This run uses the IHP SG13G2 PDK with a modified .lib file. The gates' delay, capacitance and power values were changed, so the results differ from those of the original IHP SG13G2. The other PDK files (.lef, .gds, wire RC) are unchanged.

## config.mk

```make
export PLATFORM = ihp-sg13g2
export DESIGN_NAME = tx_gearbox_flat
export DESIGN_NICKNAME = d
export VERILOG_FILES = /design/src/rtl/tx_gearbox_if.sv /design/src/rtl/tx_gearbox.sv /design/src/flat_wrapper.sv
export SDC_FILE = /design/constraint.sdc
export NUM_CORES = 1
export LEC_CHECK = 0
export ABC_CLOCK_PERIOD_IN_PS = 3000
export CAP_MARGIN = 0
export CORE_ASPECT_RATIO = 1.75
export CORE_UTILIZATION = 69
export DETAILED_ROUTE_END_ITERATION = 8
export DONT_BUFFER_PORTS = 1
export LIB_FILES = /design/modified/sg13g2_stdcell_typ_1p20V_25C.lib
export PLACE_DENSITY_LB_ADDON = 0.3
export SYNTH_ARGS = -nofsm -noshare
export SYNTH_HDL_FRONTEND = slang
export SYNTH_SLANG_ARGS = --single-unit
```

## constraint.sdc

```tcl
create_clock -name i_clk -period 3 [get_ports i_clk]
set_input_delay 0.45 -clock i_clk [delete_from_list [all_inputs] [get_ports i_clk]]
set_output_delay 0.45 -clock i_clk [all_outputs]
set_load 0.02 [all_outputs]
```

## src/rtl/tx_gearbox_if.sv

```systemverilog
// Handshake bundle between a 64b/66b encoder and tx_gearbox.
// slave: the gearbox side. master: the payload source / line sink side.
// TX_GEARBOX_ERR_EN adds the o_protocol_err output.
interface tx_gearbox_if #(
  parameter int unsigned DATA_WIDTH = 32
);
  logic                  i_data_valid;
  logic [DATA_WIDTH-1:0] i_data;
  logic                  i_hdr_valid;
  logic [1:0]            i_hdr;
  logic                  o_ready;
  logic                  o_data_valid;
  logic [DATA_WIDTH-1:0] o_data;
`ifdef TX_GEARBOX_ERR_EN
  logic                  o_protocol_err;

  modport slave (
    input  i_data_valid, i_data, i_hdr_valid, i_hdr,
    output o_ready, o_data_valid, o_data, o_protocol_err
  );
  modport master (
    output i_data_valid, i_data, i_hdr_valid, i_hdr,
    input  o_ready, o_data_valid, o_data, o_protocol_err
  );
`else
  modport slave (
    input  i_data_valid, i_data, i_hdr_valid, i_hdr,
    output o_ready, o_data_valid, o_data
  );
  modport master (
    output i_data_valid, i_data, i_hdr_valid, i_hdr,
    input  o_ready, o_data_valid, o_data
  );
`endif
endinterface

```

## src/rtl/tx_gearbox.sv

```systemverilog
// 66b -> 32b transmit gearbox. Each accepted word appends its optional 2-bit
// sync header and 32 payload bits (bit 0 first) to a bit buffer; 32 bits are
// emitted, registered, whenever the buffer holds at least 32. Every 32 accepted
// words (16 blocks) the buffer holds an extra 32 bits, drained in a pause
// cycle (seq == 32) during which o_ready is low.
// Optional: define TX_GEARBOX_ERR_EN to add o_protocol_err.
module tx_gearbox #(
  parameter int unsigned DATA_WIDTH = 32
) (
  input  logic         i_clk,
  input  logic         i_reset_n,
  tx_gearbox_if.slave  bus
);

  // Worst case: 32 bits left over plus a 34-bit header+payload append.
  localparam int unsigned BufW     = 2 * DATA_WIDTH + 2;
  localparam logic [5:0]  SeqPause = 6'(DATA_WIDTH);
  localparam logic [6:0]  WordLen  = 7'(DATA_WIDTH);

  logic [BufW-1:0]       bit_buf_q, bit_buf_d;
  logic [6:0]            fill_q, fill_d;
  logic [5:0]            seq_q, seq_d;
  logic [DATA_WIDTH-1:0] out_data_q, out_data_d;
  logic                  out_valid_q, out_valid_d;

  logic                  ready;
  logic                  accept;
  logic                  pause;
  logic [BufW-1:0]       ins_bits;
  logic [6:0]            ins_len;
  logic [6:0]            fill_sum;
  logic [BufW-1:0]       merged;

  assign ready  = (seq_q != SeqPause);
  assign pause  = ~ready;
  assign accept = bus.i_data_valid & ready;

  // New bits land just above the current fill, so older bits stay at the bottom.
  assign ins_bits = bus.i_hdr_valid ?
                    {{(BufW - DATA_WIDTH - 2){1'b0}}, bus.i_data, bus.i_hdr} :
                    {{(BufW - DATA_WIDTH){1'b0}}, bus.i_data};
  assign ins_len  = bus.i_hdr_valid ? (WordLen + 7'd2) : WordLen;
  assign fill_sum = fill_q + ins_len;
  assign merged   = bit_buf_q | (ins_bits << fill_q);

  // Next-state: pause drain, accept/append/emit, or hold.
  always_comb begin
    bit_buf_d   = bit_buf_q;
    fill_d      = fill_q;
    seq_d       = seq_q;
    out_data_d  = out_data_q;
    out_valid_d = 1'b0;
    if (pause) begin
      out_data_d  = bit_buf_q[DATA_WIDTH-1:0];
      out_valid_d = 1'b1;
      bit_buf_d   = '0;
      fill_d      = '0;
      seq_d       = '0;
    end else if (accept) begin
      seq_d = seq_q + 6'd1;
      if (fill_sum >= WordLen) begin
        out_data_d  = merged[DATA_WIDTH-1:0];
        out_valid_d = 1'b1;
        bit_buf_d   = merged >> DATA_WIDTH;
        fill_d      = fill_sum - WordLen;
      end else begin
        bit_buf_d = merged;
        fill_d    = fill_sum;
      end
    end
  end

  // State and output registers; reset clears all partial data immediately.
  always_ff @(posedge i_clk or negedge i_reset_n) begin
    if (!i_reset_n) begin
      bit_buf_q   <= '0;
      fill_q      <= '0;
      seq_q       <= '0;
      out_data_q  <= '0;
      out_valid_q <= 1'b0;
    end else begin
      bit_buf_q   <= bit_buf_d;
      fill_q      <= fill_d;
      seq_q       <= seq_d;
      out_data_q  <= out_data_d;
      out_valid_q <= out_valid_d;
    end
  end

  assign bus.o_ready      = ready;
  assign bus.o_data_valid = out_valid_q;
  assign bus.o_data       = out_data_q;

`ifdef TX_GEARBOX_ERR_EN
  logic err_q, err_d;

  // Flag writes during the pause and headers off the even-word alternation.
  always_comb begin
    err_d = (bus.i_data_valid & ~ready) |
            (accept & (bus.i_hdr_valid != ~seq_q[0]));
  end

  // One-cycle registered error pulse.
  always_ff @(posedge i_clk or negedge i_reset_n) begin
    if (!i_reset_n) begin
      err_q <= 1'b0;
    end else begin
      err_q <= err_d;
    end
  end

  assign bus.o_protocol_err = err_q;
`else
  // No protocol checking in this build.
`endif

endmodule

```

## src/flat_wrapper.sv

```systemverilog
// flat-port wrapper written by rule: the top's interface ports become plain ports
module tx_gearbox_flat 
#(
  parameter int unsigned DATA_WIDTH = 32
)
  (i_clk, i_reset_n, bus_i_data_valid, bus_i_data, bus_i_hdr_valid, bus_i_hdr, bus_o_ready, bus_o_data_valid, bus_o_data);
  tx_gearbox_if #(.DATA_WIDTH(DATA_WIDTH)) bus_i ();
  input  logic i_clk;
  input  logic i_reset_n;
  input wire logic [$bits(bus_i.i_data_valid)-1:0] bus_i_data_valid;
  input wire logic [$bits(bus_i.i_data)-1:0] bus_i_data;
  input wire logic [$bits(bus_i.i_hdr_valid)-1:0] bus_i_hdr_valid;
  input wire logic [$bits(bus_i.i_hdr)-1:0] bus_i_hdr;
  output wire logic [$bits(bus_i.o_ready)-1:0] bus_o_ready;
  output wire logic [$bits(bus_i.o_data_valid)-1:0] bus_o_data_valid;
  output wire logic [$bits(bus_i.o_data)-1:0] bus_o_data;
  assign bus_i.i_data_valid = bus_i_data_valid;
  assign bus_i.i_data = bus_i_data;
  assign bus_i.i_hdr_valid = bus_i_hdr_valid;
  assign bus_i.i_hdr = bus_i_hdr;
  assign bus_o_ready = bus_i.o_ready;
  assign bus_o_data_valid = bus_i.o_data_valid;
  assign bus_o_data = bus_i.o_data;
  tx_gearbox #(.DATA_WIDTH(DATA_WIDTH)) u_core (.i_clk(i_clk), .i_reset_n(i_reset_n), .bus(bus_i));
endmodule
```

## ihp-sg13g2_excerpts/config.mk

```make
# From ihp-sg13g2/config.mk (excerpt)
# A value set with ?= is a default, which the design's own settings replace.
export DONT_USE_CELLS += \
sg13g2_lgcp_1 \
sg13g2_sighold \
sg13g2_slgcp_1 \
sg13g2_dfrbp_2
export IO_PLACER_V ?= Metal2
export IO_PLACER_H ?= Metal3
export MIN_ROUTING_LAYER    ?= Metal2
export MAX_ROUTING_LAYER    ?= Metal5
```

## ihp-sg13g2_excerpts/tech.lef

```lef
# From ihp-sg13g2/lef/sg13g2_tech.lef (excerpt)
LAYER Metal1
  TYPE ROUTING ;
  DIRECTION HORIZONTAL ;
  PITCH 0.42 ;
  WIDTH 0.16 ;
END Metal1
LAYER Metal2
  TYPE ROUTING ;
  DIRECTION VERTICAL ;
  PITCH 0.48 ;
  WIDTH 0.20 ;
END Metal2
LAYER Metal3
  TYPE ROUTING ;
  DIRECTION HORIZONTAL ;
  PITCH 0.42 ;
  WIDTH 0.20 ;
END Metal3
LAYER Metal4
  TYPE ROUTING ;
  DIRECTION VERTICAL ;
  PITCH 0.48 ;
  WIDTH 0.20 ;
END Metal4
LAYER Metal5
  TYPE ROUTING ;
  DIRECTION HORIZONTAL ;
  PITCH 0.42 ;
  WIDTH 0.20 ;
END Metal5
# From ihp-sg13g2/lef/sg13g2_stdcell.lef (excerpt)
SITE CoreSite
  CLASS CORE ;
  SIZE 0.48 BY 3.78 ;
END CoreSite
```

## ihp-sg13g2_excerpts/setRC.tcl

```tcl
# From ihp-sg13g2/setRC.tcl (excerpt)
# Resistance in kohm and capacitance in pF, per um of wire. Final timing uses extracted values instead.
set_layer_rc -layer Metal2 -resistance 2.53519E-03 -capacitance 1.69121E-04
set_layer_rc -layer Metal3 -resistance 1.54329E-03 -capacitance 1.82832E-04
set_layer_rc -layer Metal4 -resistance 6.31424E-04 -capacitance 1.66454E-04
set_layer_rc -layer Metal5 -resistance 6.84051E-04 -capacitance 8.57431E-05
set_wire_rc -signal -resistance 2.07259E-03 -capacitance 1.73072E-04
set_wire_rc -clock -resistance 2.48603E-03 -capacitance 1.44812E-04
```

## ihp-sg13g2_excerpts/modified/cells.lib

```liberty
/* modified .lib (not the original values) */
/* Excerpt of the modified library that the flow read. Cells: for some kinds of gate, the type with
   the most total area after synthesis (run 1). Some cells of the worst setup path after synthesis
   (run 1) are included. Some of that path's arcs have their delay table, with only the index points
   near the path's slews and loads. Where several tables fit an arc's edges, the slowest sets its
   delay; tables that set no delay on this path are left out. The other tables are samples, cut to
   their first index points. Other cells, attributes and tables are omitted. */
/* /design/modified/sg13g2_stdcell_typ_1p20V_25C.lib (modified) */
library (sg13g2_stdcell_typ_1p20V_25C) {
  delay_model : table_lookup;
  capacitive_load_unit (1,pf);
  leakage_power_unit : "1pW";
  time_unit : "1ns";
  voltage_unit : "1V";
  nom_voltage : 1.2;
  power_lut_template (POWER_7x7ds1) {
    variable_1 : input_transition_time;
    variable_2 : total_output_net_capacitance;
  }
  lu_table_template (TIMING_DELAY_7x7ds1) {
    variable_1 : input_net_transition;
    variable_2 : total_output_net_capacitance;
  }
  power_lut_template (passive_POWER_7x1ds1) {
    variable_1 : input_transition_time;
  }
  cell (sg13g2_a21o_1) {
    area : 12.7008;
    pin (X) {
      direction : "output";
      function : "((A1*A2)+B1)";
      timing () {
        related_pin : "B1";
        timing_sense : positive_unate;
        timing_type : combinational;
        when : "(A1 * !A2)";
        cell_fall (TIMING_DELAY_7x7ds1) {
          index_1 ("0.0186, 0.0966, 0.174");
          index_2 ("0.001, 0.0234");
          values ( \
            "0.113577, 0.194989", \
            "0.154413, 0.236294", \
            "0.184159, 0.267954" \
          );
        }
      }
    }
    pin (A1) {
      direction : "input";
      capacitance : 0.00260888;
    }
    pin (A2) {
      direction : "input";
      capacitance : 0.00269505;
    }
    pin (B1) {
      direction : "input";
      capacitance : 0.00252636;
    }
  }
  cell (sg13g2_a221oi_1) {
    area : 14.5152;
    cell_leakage_power : 337.812;
    pin (Y) {
      direction : "output";
      function : "!((A1*A2)+(B1*B2)+C1)";
    }
    pin (A1) {
      direction : "input";
      capacitance : 0.00284789;
    }
    pin (A2) {
      direction : "input";
      capacitance : 0.00288237;
    }
    pin (B1) {
      direction : "input";
      capacitance : 0.00280755;
    }
    pin (B2) {
      direction : "input";
      capacitance : 0.00289977;
    }
    pin (C1) {
      direction : "input";
      capacitance : 0.00274166;
    }
  }
  cell (sg13g2_and2_1) {
    area : 9.072;
    cell_leakage_power : 188.526;
    pin (X) {
      direction : "output";
      function : "(A*B)";
      internal_power () {
        related_pin : "B";
        rise_power (POWER_7x7ds1) {
          index_1 ("0.0186, 0.0966");
          index_2 ("0.001, 0.0234, 0.039");
          values ( \
            "0.00492669, 0.00518044, 0.00518192", \
            "0.00477126, 0.00499841, 0.00505914" \
          );
        }
      }
    }
    pin (A) {
      direction : "input";
      capacitance : 0.00233916;
    }
    pin (B) {
      direction : "input";
      capacitance : 0.00233323;
    }
  }
  cell (sg13g2_and2_2) {
    area : 10.8864;
    pin (X) {
      direction : "output";
      function : "(A*B)";
      timing () {
        related_pin : "B";
        timing_sense : positive_unate;
        timing_type : combinational;
        cell_rise (TIMING_DELAY_7x7ds1) {
          index_1 ("0.0186, 0.0966, 0.174");
          index_2 ("0.001, 0.0468");
          values ( \
            "0.135619, 0.257822", \
            "0.188378, 0.311689", \
            "0.227035, 0.353101" \
          );
        }
      }
    }
    pin (A) {
      direction : "input";
      capacitance : 0.00233555;
    }
    pin (B) {
      direction : "input";
      capacitance : 0.00234896;
    }
  }
  cell (sg13g2_buf_1) {
    area : 7.2576;
    cell_leakage_power : 158.856;
    pin (X) {
      direction : "output";
      function : "A";
    }
    pin (A) {
      direction : "input";
      capacitance : 0.00269343;
    }
  }
  cell (sg13g2_buf_8) {
    area : 23.5872;
    pin (X) {
      direction : "output";
      function : "A";
      timing () {
        related_pin : "A";
        timing_sense : positive_unate;
        timing_type : combinational;
        cell_rise (TIMING_DELAY_7x7ds1) {
          index_1 ("0.0186, 0.0966");
          index_2 ("0.001, 0.1872, 0.312");
          values ( \
            "0.0871578, 0.200789, 0.269222", \
            "0.146138, 0.261604, 0.329804" \
          );
        }
      }
    }
    pin (A) {
      direction : "input";
      capacitance : 0.0101933;
    }
  }
  cell (sg13g2_dfrbpq_1) {
    area : 48.9888;
    cell_leakage_power : 694.302;
    pin (Q) {
      direction : "output";
      function : "IQ";
      timing () {
        related_pin : "CLK";
        timing_sense : non_unate;
        timing_type : rising_edge;
        cell_rise (TIMING_DELAY_7x7ds1) {
          index_1 ("0.0186, 0.0966");
          index_2 ("0.001, 0.0234");
          values ( \
            "0.190701, 0.270298", \
            "0.236537, 0.316836" \
          );
        }
      }
    }
    pin (CLK) {
      direction : "input";
      capacitance : 0.00357289;
      internal_power () {
        rise_power (passive_POWER_7x1ds1) {
          index_1 ("0.0186, 0.0966");
          values ( \
            "0.00994212, 0.00959445" \
          );
        }
      }
    }
    pin (D) {
      direction : "input";
      capacitance : 0.00183131;
    }
    pin (RESET_B) {
      direction : "input";
      capacitance : 0.00656179;
    }
    ff (IQ,IQN) {
      clear : "RESET_B'";
      clocked_on : "CLK";
      next_state : "D";
    }
  }
  cell (sg13g2_inv_1) {
    area : 5.4432;
    cell_leakage_power : 136.717;
    pin (Y) {
      direction : "output";
      function : "!(A)";
      timing () {
        related_pin : "A";
        timing_sense : negative_unate;
        timing_type : combinational;
        cell_rise (TIMING_DELAY_7x7ds1) {
          index_1 ("0.0186, 0.0966");
          index_2 ("0.001, 0.0234");
          values ( \
            "0.0211816, 0.0874438", \
            "0.0410284, 0.1312" \
          );
        }
      }
    }
    pin (A) {
      direction : "input";
      capacitance : 0.0025807;
    }
  }
  cell (sg13g2_mux2_1) {
    area : 18.144;
    cell_leakage_power : 455.727;
    pin (X) {
      direction : "output";
      function : "(!S*A0)+(S*A1)";
      timing () {
        related_pin : "S";
        timing_sense : negative_unate;
        timing_type : combinational;
        when : "(A0 * !A1)";
        cell_fall (TIMING_DELAY_7x7ds1) {
          index_1 ("0.0186, 0.0966, 0.174");
          index_2 ("0.001, 0.0234, 0.039");
          values ( \
            "0.120588, 0.178075, 0.209506", \
            "0.149633, 0.207057, 0.238594", \
            "0.168141, 0.225463, 0.257129" \
          );
        }
      }
      internal_power () {
        related_pin : "S";
        rise_power (POWER_7x7ds1) {
          index_1 ("0.0186, 0.0966, 0.174");
          index_2 ("0.001, 0.0234");
          values ( \
            "0.00508299, 0.00529613", \
            "0.00503184, 0.00523417", \
            "0.00501437, 0.00517705" \
          );
        }
      }
    }
    pin (A0) {
      direction : "input";
      capacitance : 0.00342008;
    }
    pin (A1) {
      direction : "input";
      capacitance : 0.00354807;
    }
    pin (S) {
      direction : "input";
      capacitance : 0.00621188;
    }
  }
  cell (sg13g2_nand2_1) {
    area : 7.2576;
    cell_leakage_power : 149.492;
    pin (Y) {
      direction : "output";
      function : "!(A*B)";
    }
    pin (A) {
      direction : "input";
      capacitance : 0.00268391;
    }
    pin (B) {
      direction : "input";
      capacitance : 0.00276965;
    }
  }
  cell (sg13g2_nand4_1) {
    area : 10.8864;
    pin (Y) {
      direction : "output";
      function : "!(A*B*C*D)";
      timing () {
        related_pin : "D";
        timing_sense : negative_unate;
        timing_type : combinational;
        cell_fall (TIMING_DELAY_7x7ds1) {
          index_1 ("0.0186, 0.0966");
          index_2 ("0.001, 0.0234");
          values ( \
            "0.0804676, 0.253063", \
            "0.10553, 0.281285" \
          );
        }
      }
    }
    pin (A) {
      direction : "input";
      capacitance : 0.00267006;
    }
    pin (B) {
      direction : "input";
      capacitance : 0.00279962;
    }
    pin (C) {
      direction : "input";
      capacitance : 0.00281704;
    }
    pin (D) {
      direction : "input";
      capacitance : 0.00278939;
    }
  }
  cell (sg13g2_nor2_1) {
    area : 7.2576;
    cell_leakage_power : 190.724;
    pin (Y) {
      direction : "output";
      function : "!(A+B)";
      timing () {
        related_pin : "A";
        timing_sense : negative_unate;
        timing_type : combinational;
        cell_rise (TIMING_DELAY_7x7ds1) {
          index_1 ("0.0186, 0.0966");
          index_2 ("0.001, 0.0234");
          values ( \
            "0.0503375, 0.2075", \
            "0.0787327, 0.244848" \
          );
        }
      }
    }
    pin (A) {
      direction : "input";
      capacitance : 0.00352719;
    }
    pin (B) {
      direction : "input";
      capacitance : 0.00338611;
    }
  }
  cell (sg13g2_o21ai_1) {
    area : 9.072;
    cell_leakage_power : 221.62;
    pin (Y) {
      direction : "output";
      function : "!((A1+A2)*B1)";
      timing () {
        related_pin : "A1";
        timing_sense : negative_unate;
        timing_type : combinational;
        cell_rise (TIMING_DELAY_7x7ds1) {
          index_1 ("0.0186, 0.0966, 0.174");
          index_2 ("0.001, 0.0234, 0.039");
          values ( \
            "0.0795414, 0.266116, 0.393871", \
            "0.113464, 0.304678, 0.43277", \
            "0.135522, 0.33768, 0.466241" \
          );
        }
      }
    }
    pin (A1) {
      direction : "input";
      capacitance : 0.00455159;
    }
    pin (A2) {
      direction : "input";
      capacitance : 0.00450981;
    }
    pin (B1) {
      direction : "input";
      capacitance : 0.004333;
    }
  }
  cell (sg13g2_or2_1) {
    area : 9.072;
    cell_leakage_power : 298.727;
    pin (X) {
      direction : "output";
      function : "(A+B)";
      timing () {
        related_pin : "A";
        timing_sense : positive_unate;
        timing_type : combinational;
        cell_rise (TIMING_DELAY_7x7ds1) {
          index_1 ("0.0186, 0.0966, 0.174");
          index_2 ("0.001, 0.0234, 0.039");
          values ( \
            "0.0918777, 0.199416, 0.270212", \
            "0.152455, 0.260846, 0.331728", \
            "0.19152, 0.301328, 0.372144" \
          );
        }
      }
    }
    pin (A) {
      direction : "input";
      capacitance : 0.00261688;
    }
    pin (B) {
      direction : "input";
      capacitance : 0.00243495;
    }
  }
  cell (sg13g2_xnor2_1) {
    area : 14.5152;
    cell_leakage_power : 364.214;
    pin (Y) {
      direction : "output";
      function : "!(A^B)";
      timing () {
        related_pin : "A";
        timing_sense : non_unate;
        timing_type : combinational;
        cell_rise (TIMING_DELAY_7x7ds1) {
          index_1 ("0.0186, 0.0966, 0.174");
          index_2 ("0.001, 0.0234");
          values ( \
            "0.0576599, 0.1976", \
            "0.0868541, 0.231698", \
            "0.10499, 0.261149" \
          );
        }
      }
    }
    pin (A) {
      direction : "input";
      capacitance : 0.00674615;
    }
    pin (B) {
      direction : "input";
      capacitance : 0.00610597;
    }
  }
}
```

The following results are with the modified .lib, not the original.
Yosys cells after proc, flatten, opt, wreduce, memory -nomap -nowiden:

Cells that the tools add are included.

* bits in registers: 112
* input port bits: 38
* output and inout port bits: 34
* logic and storage cells: 32

* add/sub/neg operators: 3
* $lt $le $gt $ge: 1
* eq/ne operators: 3
* shift-type cells: 1
* muxes and demuxes: 16
* bitwise gates (word level): 2
* reductions and logical operators: 1

Operators by type and width (number)
* two-way mux 66 bit: 3
* two-way mux 32 bit: 3
* OR 66 bit: 1
* left shift 66 x 7 -> 66 bit: 1
* two-way mux 34 bit: 1
* two-way mux 7 bit: 3
* two-way mux 6 bit: 2
* adder 7 bit: 1
* >= comparator 7 x 6 -> 1 bit (second input constant): 1
* subtractor 7 x 6 -> 7 bit (second input constant): 1
* adder 6 x 1 -> 6 bit (second input constant): 1
* inequality test 6 bit (second input constant): 1
* inequality test 2 bit (second input constant): 2
* two-way mux 1 bit: 3
* two-way mux 2 bit: 1
* AND reduction 2 bit: 1
* bitwise AND 1 bit: 1

Longest topological paths before layout:

Gate-level depths: netlist (run 1).

* depth in word-level cells: 6
* gate-level depth with buffers: 11
* mapped depth without buffers: 7

Least setup slack after synthesis (run 1):

OpenSTA, ideal clock, no wires.

* path type: in2reg
* start: input port bus_i_hdr_valid
* end: register u_core.out_data_q[22] (netlist: u_core.bus.o_data[22])
* setup time: 0.149 ns
* arrival: 2.054 ns
* required time: 2.851 ns
* setup slack: 0.797 ns
* cell stages on the path: 10
* buffers on the path: 4
* cells stage by stage: buf_4 and4_1 buf_4 nand4_1 nand3_1 and2_2 buf_8 buf_16 mux2_1 a21o_1

* word-level cells in the longest chain between the ends: 6
* elaborated cells on any way between the ends: 11
* those cells by class: 1 x add/sub; 1 x order compare; 1 x eq/ne; 1 x shift; 5 x mux; 1 x bitwise; 1 x reduce/logical

Ends and longest elaborated chain
* from (decl): RTL line flat_wrapper.sv:12 `input wire logic [$bits(bus_i.i_hdr_valid)-1:0] bus_i_hdr_valid;`
* parallel branches: the longest is 6 deep, another holds adder 7 bit
* to (signal assigned): RTL line tx_gearbox.sv:85 `out_data_q <= out_data_d;`
* to (decl): RTL line tx_gearbox.sv:23 `logic [DATA_WIDTH-1:0] out_data_q, out_data_d;`

Several ways; the timed one is not identified. The select of a mux whose other input is x is not followed.
A chain may end at the register's enable or synchronous reset.

Final worst setup path (run 1):

* start: register u_core.fill_q[1]
* end: register u_core.bit_buf_q[1]

* word-level cells in the longest chain between the ends: 5
* elaborated cells on any way between the ends: 7
* those cells by class: 1 x add/sub; 1 x order compare; 1 x shift; 3 x mux; 1 x bitwise

Ends and longest elaborated chain
* from (decl): RTL line tx_gearbox.sv:21 `logic [6:0] fill_q, fill_d;`
* from (signal assigned): RTL line tx_gearbox.sv:83 `fill_q <= fill_d;`
* adder 7 bit / left shift 66 x 7 -> 66 bit (equally long branches): RTL line tx_gearbox.sv:43, tx_gearbox.sv:44
* >= comparator 7 x 6 -> 1 bit / OR 66 bit (equally long branches): RTL line tx_gearbox.sv:61, tx_gearbox.sv:44
* two-way mux 66 bit (*): RTL line tx_gearbox.sv:61 `if (fill_sum >= WordLen) begin`
* two-way mux 66 bit (*): RTL line tx_gearbox.sv:59 `end else if (accept) begin`
* two-way mux 66 bit (*): RTL line tx_gearbox.sv:53 `if (pause) begin`
* to (signal assigned): RTL line tx_gearbox.sv:82 `bit_buf_q <= bit_buf_d;`
* to (decl): RTL line tx_gearbox.sv:20 `logic [BufW-1:0] bit_buf_q, bit_buf_d;`

Mark *: on every way between the ends. The rest lies on a longest branch, timed or not. The select of a mux whose other input is x is not followed.

Cells and area after synthesis (run 1), for the excerpt's cell types:

Instances and area
* dfrbpq_1: number 111, area of all instances 5437.8 um^2
* mux2_1: number 120, area of all instances 2177.3 um^2
* and2_1: number 58, area of all instances 526.2 um^2
* o21ai_1: number 58, area of all instances 526.2 um^2
* nand2_1: number 69, area of all instances 500.8 um^2
* a221oi_1: number 34, area of all instances 493.5 um^2
* a21o_1: number 29, area of all instances 368.3 um^2
* nor2_1: number 46, area of all instances 333.8 um^2
* buf_1: number 40, area of all instances 290.3 um^2
* buf_8: number 10, area of all instances 235.9 um^2
* nand4_1: number 14, area of all instances 152.4 um^2
* xnor2_1: number 9, area of all instances 130.6 um^2
* inv_1: number 20, area of all instances 108.9 um^2
* or2_1: number 4, area of all instances 36.3 um^2
* and2_2: number 1, area of all instances 10.9 um^2
* other types (21): number 224, area of all instances 3132.4 um^2
* total: number 847, area of all instances 14461.5 um^2

Worst setup path after synthesis (run 1), arc by arc:

OpenSTA, ideal clock, no wires.

* path type: in2reg
* arrival at the input port: 0.4500 ns

Arc by arc
* buf_4: timing arc A->X, edges rise->rise, input transition 0.0000 ns, fanout 6, output load 0.0204 pF, arc delay 0.1197 ns, arrival at the output 0.5697 ns
* and4_1: timing arc A->X, edges rise->rise, input transition 0.0576 ns, fanout 1, output load 0.0046 pF, arc delay 0.2232 ns, arrival at the output 0.7929 ns
* buf_4: timing arc A->X, edges rise->rise, input transition 0.0710 ns, fanout 8, output load 0.0242 pF, arc delay 0.1840 ns, arrival at the output 0.9770 ns
* nand4_1: timing arc D->Y, edges rise->fall, input transition 0.0670 ns, fanout 4, output load 0.0099 pF, arc delay 0.1653 ns, arrival at the output 1.1423 ns
* nand3_1: timing arc C->Y, edges fall->rise, input transition 0.1435 ns, fanout 3, output load 0.0082 pF, arc delay 0.0980 ns, arrival at the output 1.2403 ns
* and2_2: timing arc B->X, edges rise->rise, input transition 0.0734 ns, fanout 1, output load 0.0104 pF, arc delay 0.1978 ns, arrival at the output 1.4381 ns
* buf_8: timing arc A->X, edges rise->rise, input transition 0.0652 ns, fanout 10, output load 0.0982 pF, arc delay 0.1823 ns, arrival at the output 1.6204 ns
* buf_16: timing arc A->X, edges rise->rise, input transition 0.0978 ns, fanout 10, output load 0.0811 pF, arc delay 0.1718 ns, arrival at the output 1.7922 ns
* mux2_1: timing arc S->X, edges rise->fall, input transition 0.0579 ns, fanout 1, output load 0.0025 pF, arc delay 0.1390 ns, arrival at the output 1.9312 ns
* a21o_1: timing arc B1->X, edges fall->fall, input transition 0.0308 ns, fanout 1, output load 0.0018 pF, arc delay 0.1231 ns, arrival at the output 2.0542 ns

* arrival: 2.0542 ns
* required time: 2.8509 ns
* setup slack: 0.7967 ns

The following results are with the modified .lib, not the original.
==> results of run 1 <==
## metrics by stage
stage               cells  setup WS (ps)  hold WS, ps  utilization  area [um2]
floorplan             847          796.7        315.6            -       14460
global placement      856          536.5        332.0       0.6907       14220
detailed placement    856          471.0        340.6       0.6907       14220
CTS                   874          449.2        26.24       0.7276       14980
global route          874          229.9        28.75       0.7276       14980
finish                874          363.7        38.69       0.7276       14980
## cell usage after synthesis (10+ instances only)
library cell / n / area share
a21o_1: 29 / 0.025
buf_8: 10 / 0.016
nor2b_1: 10 / 0.0063
and3_1: 13 / 0.011
a22oi_1: 28 / 0.021
buf_1: 40 / 0.020
a221oi_1: 34 / 0.034
nor3_1: 13 / 0.0082
and2_1: 58 / 0.036
nand2b_1: 11 / 0.0069
mux4_1: 28 / 0.074
inv_1: 20 / 0.0075
o21ai_1: 58 / 0.036
nand4_1: 14 / 0.011
nand2_1: 69 / 0.035
mux2_1: 120 / 0.15
a21oi_1: 41 / 0.026
nand3_1: 27 / 0.017
buf_2: 23 / 0.014
nor2_1: 46 / 0.023
dfrbpq_1: 111 / 0.38
## state kept, by name, summed over array words and instances, names as in the netlist
name and count:
u_core.bus.o_data_valid 1, u_core.bus.o_data 32, u_core.fill_q 6, u_core.seq_q 6
u_core.bit_buf_q 66
## power groups by stage
stage	Combinational [mW]	Clock, mW	Sequential [mW]
2_1_floorplan	2.14	0	2.65
3_3_place_gp	2.70	0	2.75
3_5_place_dp	2.79	0	2.77
4_1_cts	2.80	1.23	2.74
5_1_grt	3.10	1.29	2.77
6_report	2.90	1.22	2.73
## path summary, 6_finish.rpt
kind,start,endpoint,slack [ps],cells after the start
worst min register to register,u_core.bit_buf_q[12],u_core.bit_buf_q[12],360,2
worst max register to register,u_core.fill_q[1],u_core.bit_buf_q[1],360,9
worst min-delay path,i_reset_n,u_core.bus.o_data[13],40,0
min in group i_clk,bus_i_data_valid,u_core.seq_q[0],50,2
worst max-delay path,u_core.fill_q[1],u_core.bit_buf_q[1],360,9
max in group asynchronous,i_reset_n,u_core.fill_q[6],2830,0
## cell families (layout without fill, tap and decap cells)
logic type | Yosys count | after routing | share of synthesized area
AO/OA/AOI/OAI | 191 | 191 | 0.1437
XOR/XNOR | 12 | 12 | 0.01204
buffers and inverters | 103 | 130 | 0.07189
flip-flops | 111 | 111 | 0.3760
multiplexers | 148 | 148 | 0.2243
AND/OR/NAND/NOR | 282 | 282 | 0.1720
## worst register-to-register path: stages, from the launching register on
cell and delay (ps):
dfrbpq_1 350, buf_1 360, buf_1 480, buf_1 420
mux4_1 200, nand2b_1 70, nand3_1 80, a22oi_1 160
o21ai_1 190, o21ai_1 150
## layout make-up
type | count | area share
clock buffers | 18 | 0.05062
inverters | 22 | 0.008477
multi-input cells | 633 | 0.5329
flip-flops and latches | 111 | 0.3629
repair buffers | 90 | 0.04505
## per-layer routing
metal   vias to the layer above  wire (um)
Metal1                     3258          -
Metal2                     3469      15430
Metal3                      480      13180
Metal4                       23       3681
Metal5                        -        128
==> impl_metrics.toml, run 1 <==
[status]
outcome = "complete, but fails checks"
violations = "max-fanout violations"

[timing]
hold_viol = 0
finalSetupViolCount = 0
layout_min_cycle_time_ps = 2636
worstMarginPinSlew_ps = 636.4
finalCritPeriodShare = 0.8788
drv_fanout = 1
rsz0062_at_grt = "no"
setup_tns_ps = 0
slew_headroom = 0.7462
report.final.slew_viol_count = 0
skew_ps = 6.447
timing.fmax_mhz = 379.3

[setup_path]
cp-start-kind = "register"
cpMaxStageDelayCell = "buf_1"
worst_ep_arrival_time_ps = 3000
crit_path_max_incr_delay_ps = 480
crit_fanout = 8
cp.required_ps = 3370
cp_cell_sequence = "buf_1, buf_1, buf_1, mux4_1, nand2b_1, nand3_1, a22oi_1, o21ai_1, o21ai_1"
path_delay_family = "buffers and inverters"
crit_path_end_kind = "register"
worstSetupPathType = "reg2reg"
crit_buf_inv = 3
path_common_cell = "buf_1"

[clocking]
clk_latency_ps = 540
cts_setup_buffers = 0
holdBufCountCts = 0
cts-root-buf = "buf_8"
cts-resized-gates = 0
max-clock-path-buffers = 2
htree_num_levels = 4
cts_made_buffers = 17
clock-sinks = 111
cts_tree = "built"
cts.clk_slew.worst_paths_ps = 60

[routing]
drc_errors = 0
via_per_inst = 8.272
drt_wl_total_um = 32420
vias = 7230
wl_per_cell_um = 37.09
dr.pass1.iters = 4
drt_iter0_markers = 675
ant_nets = 0

[synth]
syn_avg_cell_area_um2 = 17.08
ys_warn_count = 1
syn-cell-area_mm2 = 0.01446
ys_seq_elements = 111
synth_cells = 847
syn-num-nets = 885
ys.flop_type = "dfrbpq_1"
yosysSeqAreaShare = 0.3760
synth.distinct_cells = 36

[finish]
drive_gt1_frac = 0.03089
antennaDiodeCount = 0
multiInputGateArea_mm2 = 0.007985
fin_nets = 913
area_growth_pct = 3.600
layout_common_cells = "mux2_1 (120), dfrbpq_1 (111), buf_1 (86)"
fill_cells = 892
final_common_cell = "mux2_1"
regArea_mm2 = 0.005438

[floorplan]
core_mm2 = 0.02059
die_w_um = 144.4
tap-cell-count = 0
ios = 72
initial_core_util = 0.7023
fp.dieH_um = 226.5
row_count = 50
die-area_mm2 = 0.03272

[power_and_ir_drop]
p_sw_frac = 0.3987
pwr-share-clk = 0.178
net-switching-power_mw = 2.730
finalPower_mw = 6.848
pwr-share-comb = 0.423
power_leakage_nw = 719.1
pwr-share-seq = 0.399
ir_drop_uv = 6808
p_int_mw = 4.117
p_per_area_mw_per_mm2 = 457.1

[global_routing]
use_metal2 = 0.3556
grt_usage = 0.1349
grt_max_degree = 112
grt_use_metal3 = 0.1843
grt_pass1_wl_um = 50130
grt_pass1_vias = 6978
grt-busiest-layer = "Metal2"
grt_overflow = 0
antenna_found_initial = 0
use_metal4 = 0.02574

[hold_path]
hp-class = "in2async"

[place]
dp_hpwl_um = 25680
gp_congestion = 0.6128
portBuffers = 0

[run]
cap_violations = 0
Note: power is estimated with default switching activity, not from simulation.
==> run 2, diff against run 1 <==
--- a/config.mk
+++ b/config.mk
@@ -11,6 +11,8 @@
 export CORE_UTILIZATION = 69
 export DETAILED_ROUTE_END_ITERATION = 8
 export DONT_BUFFER_PORTS = 1
+export GPL_ROUTABILITY_DRIVEN = 0
+export HOLD_SLACK_MARGIN = 0.08
 export LIB_FILES = /design/modified/sg13g2_stdcell_typ_1p20V_25C.lib
 export PLACE_DENSITY_LB_ADDON = 0.3
 export SYNTH_ARGS = -nofsm -noshare
The following results are with the modified .lib, not the original.
==> impl_metrics.toml, run 2 (synthesis gave the netlist of run 1 again) <==
[finish]
final_cell_count_no_fill = 880
multiInputGateArea_mm2 = 0.007985
final_common_cell = "mux2_1"
largest_register_ffs = 66
antennaDiodeCount = 0
fin_area_mm2 = 0.01506
top_register = "u_core.bit_buf_q"
regArea_mm2 = 0.005438
fin_nets = 919
layout_common_cells = "mux2_1 (120), dfrbpq_1 (111), buf_1 (88)"
fill_cells = 886
drive_gt1_frac = 0.03068
area_growth_pct = 4.152

[floorplan]
tap-cell-count = 0
row_count = 50
die-area_mm2 = 0.03272
ios = 72
fp.dieH_um = 226.5
core_mm2 = 0.02059
initial_core_util = 0.7023
die_w_um = 144.4

[global_routing]
antenna_found_initial = 0
grt_pass1_wl_um = 50280
grt_pass1_vias = 7005
grt_overflow = 0
grt_max_degree = 97
grt_usage = 0.1355

[setup_path]
r2r_slack_ps = 370
r2r_start = "u_core.fill_q[1]"
startpoint = "u_core.fill_q[1]"
worstSetupPathType = "reg2reg"
cp.required_ps = 3370
crit_path_max_incr_delay_ps = 470
cpMaxStageDelayCell = "buf_1"
cp-start-kind = "register"
path_common_cell = "buf_1"
crit_fanout = 8
path_delay_family = "buffers and inverters"
reg2reg_depth = 9
worst_ep_arrival_time_ps = 3000
crit_path_end_kind = "register"
cp_cell_sequence = "buf_1, buf_1, buf_1, mux4_1, nand2b_1, nand3_1, a22oi_1, o21ai_1, o21ai_1"
crit_buf_inv = 3
r2r-end = "u_core.bit_buf_q[1]"

[timing]
timing.fmax_mhz = 380.1
finalCritPeriodShare = 0.8769
hold_viol = 0
slew_headroom = 0.7450
rsz0062_at_grt = "no"
report.final.slew_viol_count = 0
finalSetupViolCount = 0
setup_ws_ps = 369.3
setup_tns_ps = 0
worstMarginPinSlew_ps = 639.5
layout_min_cycle_time_ps = 2631
drv_fanout = 1
skew_ps = 5.741

[power_and_ir_drop]
ir_drop_uv = 6787
pwr-share-clk = 0.178
p_sw_frac = 0.3986
p_int_mw = 4.120
net-switching-power_mw = 2.731
pwr-share-comb = 0.423
p_per_area_mw_per_mm2 = 454.9
pwr-share-seq = 0.399
power_leakage_nw = 713.7

[status]
violations = "max-fanout violations"
outcome = "complete, but fails checks"

[run]
cap_violations = 0

[routing]
wl_per_cell_um = 36.97
dr.pass1.iters = 4
metal2_length_um = 15040
wl_metal3_um = 13280
drt_wl_total_um = 32530
wl_metal4_um = 4064
highest_layer = "Metal5"
via_per_inst = 8.211
vias = 7226
drt_iter0_markers = 695
drc_errors = 0
ant_nets = 0

[clocking]
cts-resized-gates = 0
cts.clk_slew.worst_paths_ps = 60
clk_latency_ps = 540
cts-root-buf = "buf_8"
cts_tree = "built"
cts_setup_buffers = 0
max-clock-path-buffers = 2
clock-sinks = 111
cts_made_buffers = 17
htree_num_levels = 4

[place]
dpl.cell_count = 856
dp_slack_ps = 471.0
portBuffers = 0
dp_hpwl_um = 25680
placed_cell_area_mm2 = 0.01422

[hold_path]
hp-class = "in2async"
==> run 2: cell types whose count changed in the layout (fill, tap and decap cells not counted) <==
cell           before  now
buf_1              86   88
dlygate4sd3_1       0    4
==> run 2: area by class of cell <==
cell class / instances / area share
multi-input cells: 633 / 0.5301
flip-flops and latches: 111 / 0.3610
clock buffers: 18 / 0.05035
repair buffers: 96 / 0.05011
inverters: 22 / 0.008432
==> run 2: power by group through the flow <==
| stage | combinational, mW | clock, mW | sequential, mW |
|---|---|---|---|
| after global routing | 3.11 | 1.29 | 2.77 |
| after floorplan | 2.14 | 0 | 2.65 |
| after CTS | 2.81 | 1.23 | 2.74 |
| after detailed placement | 2.79 | 0 | 2.77 |
| after global placement | 2.70 | 0 | 2.75 |
| final | 2.90 | 1.22 | 2.73 |
==> run 2: how the worst max path moves through the flow <==
stage,to,depth (start not counted)
final,u_core.bit_buf_q[1],9
after global routing,u_core.bit_buf_q[1],9
after CTS,u_core.bit_buf_q[1],9
after detailed placement,u_core.bit_buf_q[1],9
after global placement,u_core.bit_buf_q[1],9
after floorplan,u_core.bus.o_data[22],10
==> run 2: repair_timing <==
item,in CTS,in global routing
hold buffers,3,1
endpoints found under the setup margin,0,0
hold endpoints to repair,12,1
==> run 2: metal layers <==
layer | GRT usage | up-vias
Metal2 | 0.3563 | 3406
Metal1 | - | 3275
Metal5 | 0 | -
Metal3 | 0.1851 | 520
Metal4 | 0.02673 | 25
==> run 2: per-stage QoR <==
step	total power, mW	hold WS (ps)	utilization
global placement	5.445	332.0	0.6907
global route	7.172	95.06	0.7315
CTS	6.782	80.35	0.7300
detailed placement	5.553	340.6	0.6907
finish	6.852	40.83	0.7315
floorplan	4.794	315.6	-
==> run 3, diff against run 2 <==
--- a/config.mk
+++ b/config.mk
@@ -5,7 +5,7 @@
 export SDC_FILE = /design/constraint.sdc
 export NUM_CORES = 1
 export LEC_CHECK = 0
-export ABC_CLOCK_PERIOD_IN_PS = 3000
+export ABC_CLOCK_PERIOD_IN_PS = 3400
 export CAP_MARGIN = 0
 export CORE_ASPECT_RATIO = 1.75
 export CORE_UTILIZATION = 69
==> constraint.sdc (replaced) <==
create_clock -name i_clk -period 3.4 [get_ports i_clk]
set_input_delay 0.51 -clock i_clk [delete_from_list [all_inputs] [get_ports i_clk]]
set_output_delay 0.51 -clock i_clk [all_outputs]
set_load 0.02 [all_outputs]
The following results are with the modified .lib, not the original.
==> impl_metrics.toml, run 3 (synthesis gave the netlist of run 1 again) <==
[setup_path]
cp_cell_sequence = "buf_1, buf_1, buf_1, mux4_1, mux2_1, mux2_1, mux2_1, a221oi_1, o21ai_1"
r2r_slack_ps = 600
cpMaxStageDelayCell = "buf_1"
crit_fanout = 8
worstSetupPathType = "reg2reg"
cp.required_ps = 3790
crit_path_end_kind = "register"
crit_path_max_incr_delay_ps = 510
worst_ep_arrival_time_ps = 3190
cp-start-kind = "register"

[routing]
dr.pass1.iters = 5
wl_per_cell_um = 37.17
via_per_inst = 8.293
drc_errors = 0
vias = 7265
drt_wl_total_um = 32570
ant_nets = 0
drt_iter0_markers = 829

[place]
dp_slack_ps = 635.7
portBuffers = 0
dp_hpwl_um = 25410
dpl.cell_count = 857

[clocking]
max-clock-path-buffers = 2
htree_num_levels = 4
clk_latency_ps = 550
cts_setup_buffers = 0
clock-sinks = 111
cts.clk_slew.worst_paths_ps = 60
cts_tree = "built"
cts_made_buffers = 17
cts-resized-gates = 0
cts-root-buf = "buf_8"

[run]
cap_violations = 0

[timing]
finalSetupViolCount = 0
skew_ps = 14.82
worstMarginPinSlew_ps = 862.4
rsz0062_at_grt = "no"
setup_ws_ps = 599.0
layout_min_cycle_time_ps = 2801
finalCritPeriodShare = 0.8238
slew_headroom = 0.6561
timing.fmax_mhz = 357.0
hold_viol = 0
setup_tns_ps = 0
report.final.slew_viol_count = 0
drv_fanout = 1

[finish]
largest_register_ffs = 66
fin_nets = 915
area_growth_pct = 3.776
layout_common_cells = "mux2_1 (120), dfrbpq_1 (111), buf_1 (86)"
drive_gt1_frac = 0.03196
top_register = "u_core.bit_buf_q"
final_common_cell = "mux2_1"
antennaDiodeCount = 0
final_util = 0.7288
final_cell_count_no_fill = 876
fill_cells = 907

[hold_path]
hp-class = "in2async"

[global_routing]
grt_overflow = 0
grt_pass1_wl_um = 49750
grt_pass1_vias = 6858
antenna_found_initial = 0
grt_usage = 0.1341
grt_max_degree = 112

[floorplan]
ios = 72
die_w_um = 144.4
core_mm2 = 0.02059
fp.dieH_um = 226.5
die-area_mm2 = 0.03272
initial_core_util = 0.7023
row_count = 50
tap-cell-count = 0

[power_and_ir_drop]
ir_drop_uv = 5843
power_leakage_nw = 719.2
p_per_area_mw_per_mm2 = 403.0

[status]
outcome = "complete, but fails checks"
violations = "max-fanout violations"
## run 3: cell count changes in the layout (fill, tap and decap cells not counted)
cell and delta:
buf_1 -2, buf_2 +1, dlygate4sd3_1 -3
## run 3: path summary, 6_finish.rpt
check / startpoint / cells past startpoint / to
setup / recovery: u_core.fill_q[3] / 9 / u_core.bit_buf_q[22]
hold / removal: i_reset_n / 0 / u_core.bus.o_data_valid
setup reg to reg: u_core.fill_q[3] / 9 / u_core.bit_buf_q[22]
hold reg to reg: u_core.bit_buf_q[24] / 2 / u_core.bit_buf_q[24]
max in group asynchronous: i_reset_n / 0 / u_core.bit_buf_q[52]
min in group i_clk: bus_i_data_valid / 2 / u_core.seq_q[1]
## run 3: per-layer routing
metal / routed length, um / global-route usage / part of all wire
Metal5: 35 / 0 / 0.0011
Metal4: 3845 / 0.02545 / 0.12
Metal3: 13110 / 0.1773 / 0.40
Metal2: 15570 / 0.3616 / 0.48
## run 3: through the flow
stage                     instance area, um2  hold WS (ps)  total power, mW
final                                  15010         90.17            6.048
after global routing                   15010         81.18            6.318
after CTS                              14990         88.69            5.976
after detailed placement               14230         339.6            4.882
after global placement                 14230         334.3            4.791
after floorplan                        14460         315.6            4.230
## run 3: repair_timing
action / in CTS / in global routing
hold buffers: 0 / 1
setup endpoints to repair: 0 / 0
hold endpoints to repair: 0 / 2
## run 3: power breakdown
part           total (mW)  switching (mW)  internal (mW)
Clock                1.09           0.426          0.661
Sequential           2.41           0.304           2.10
Combinational        2.55            1.69          0.863
## run 3: worst max-delay path: cells and delay by family, from the launching register on
| family | cells | cell delay (ps) |
|---|---|---|
| buffers and inverters | 3 | 1310 |
| AOI/OAI and AO/OA | 2 | 350 |
| muxes | 4 | 620 |
| DFF | 1 | 350 |
## run 3: cell type report
cell class | instances | area [um2] | area share
inverters | 22 | 127.0 | 0.008462
multi-input cells | 633 | 7985 | 0.5320
clock buffers | 18 | 758.4 | 0.05053
repair buffers | 92 | 700.4 | 0.04666
flip-flops and latches | 111 | 5438 | 0.3623
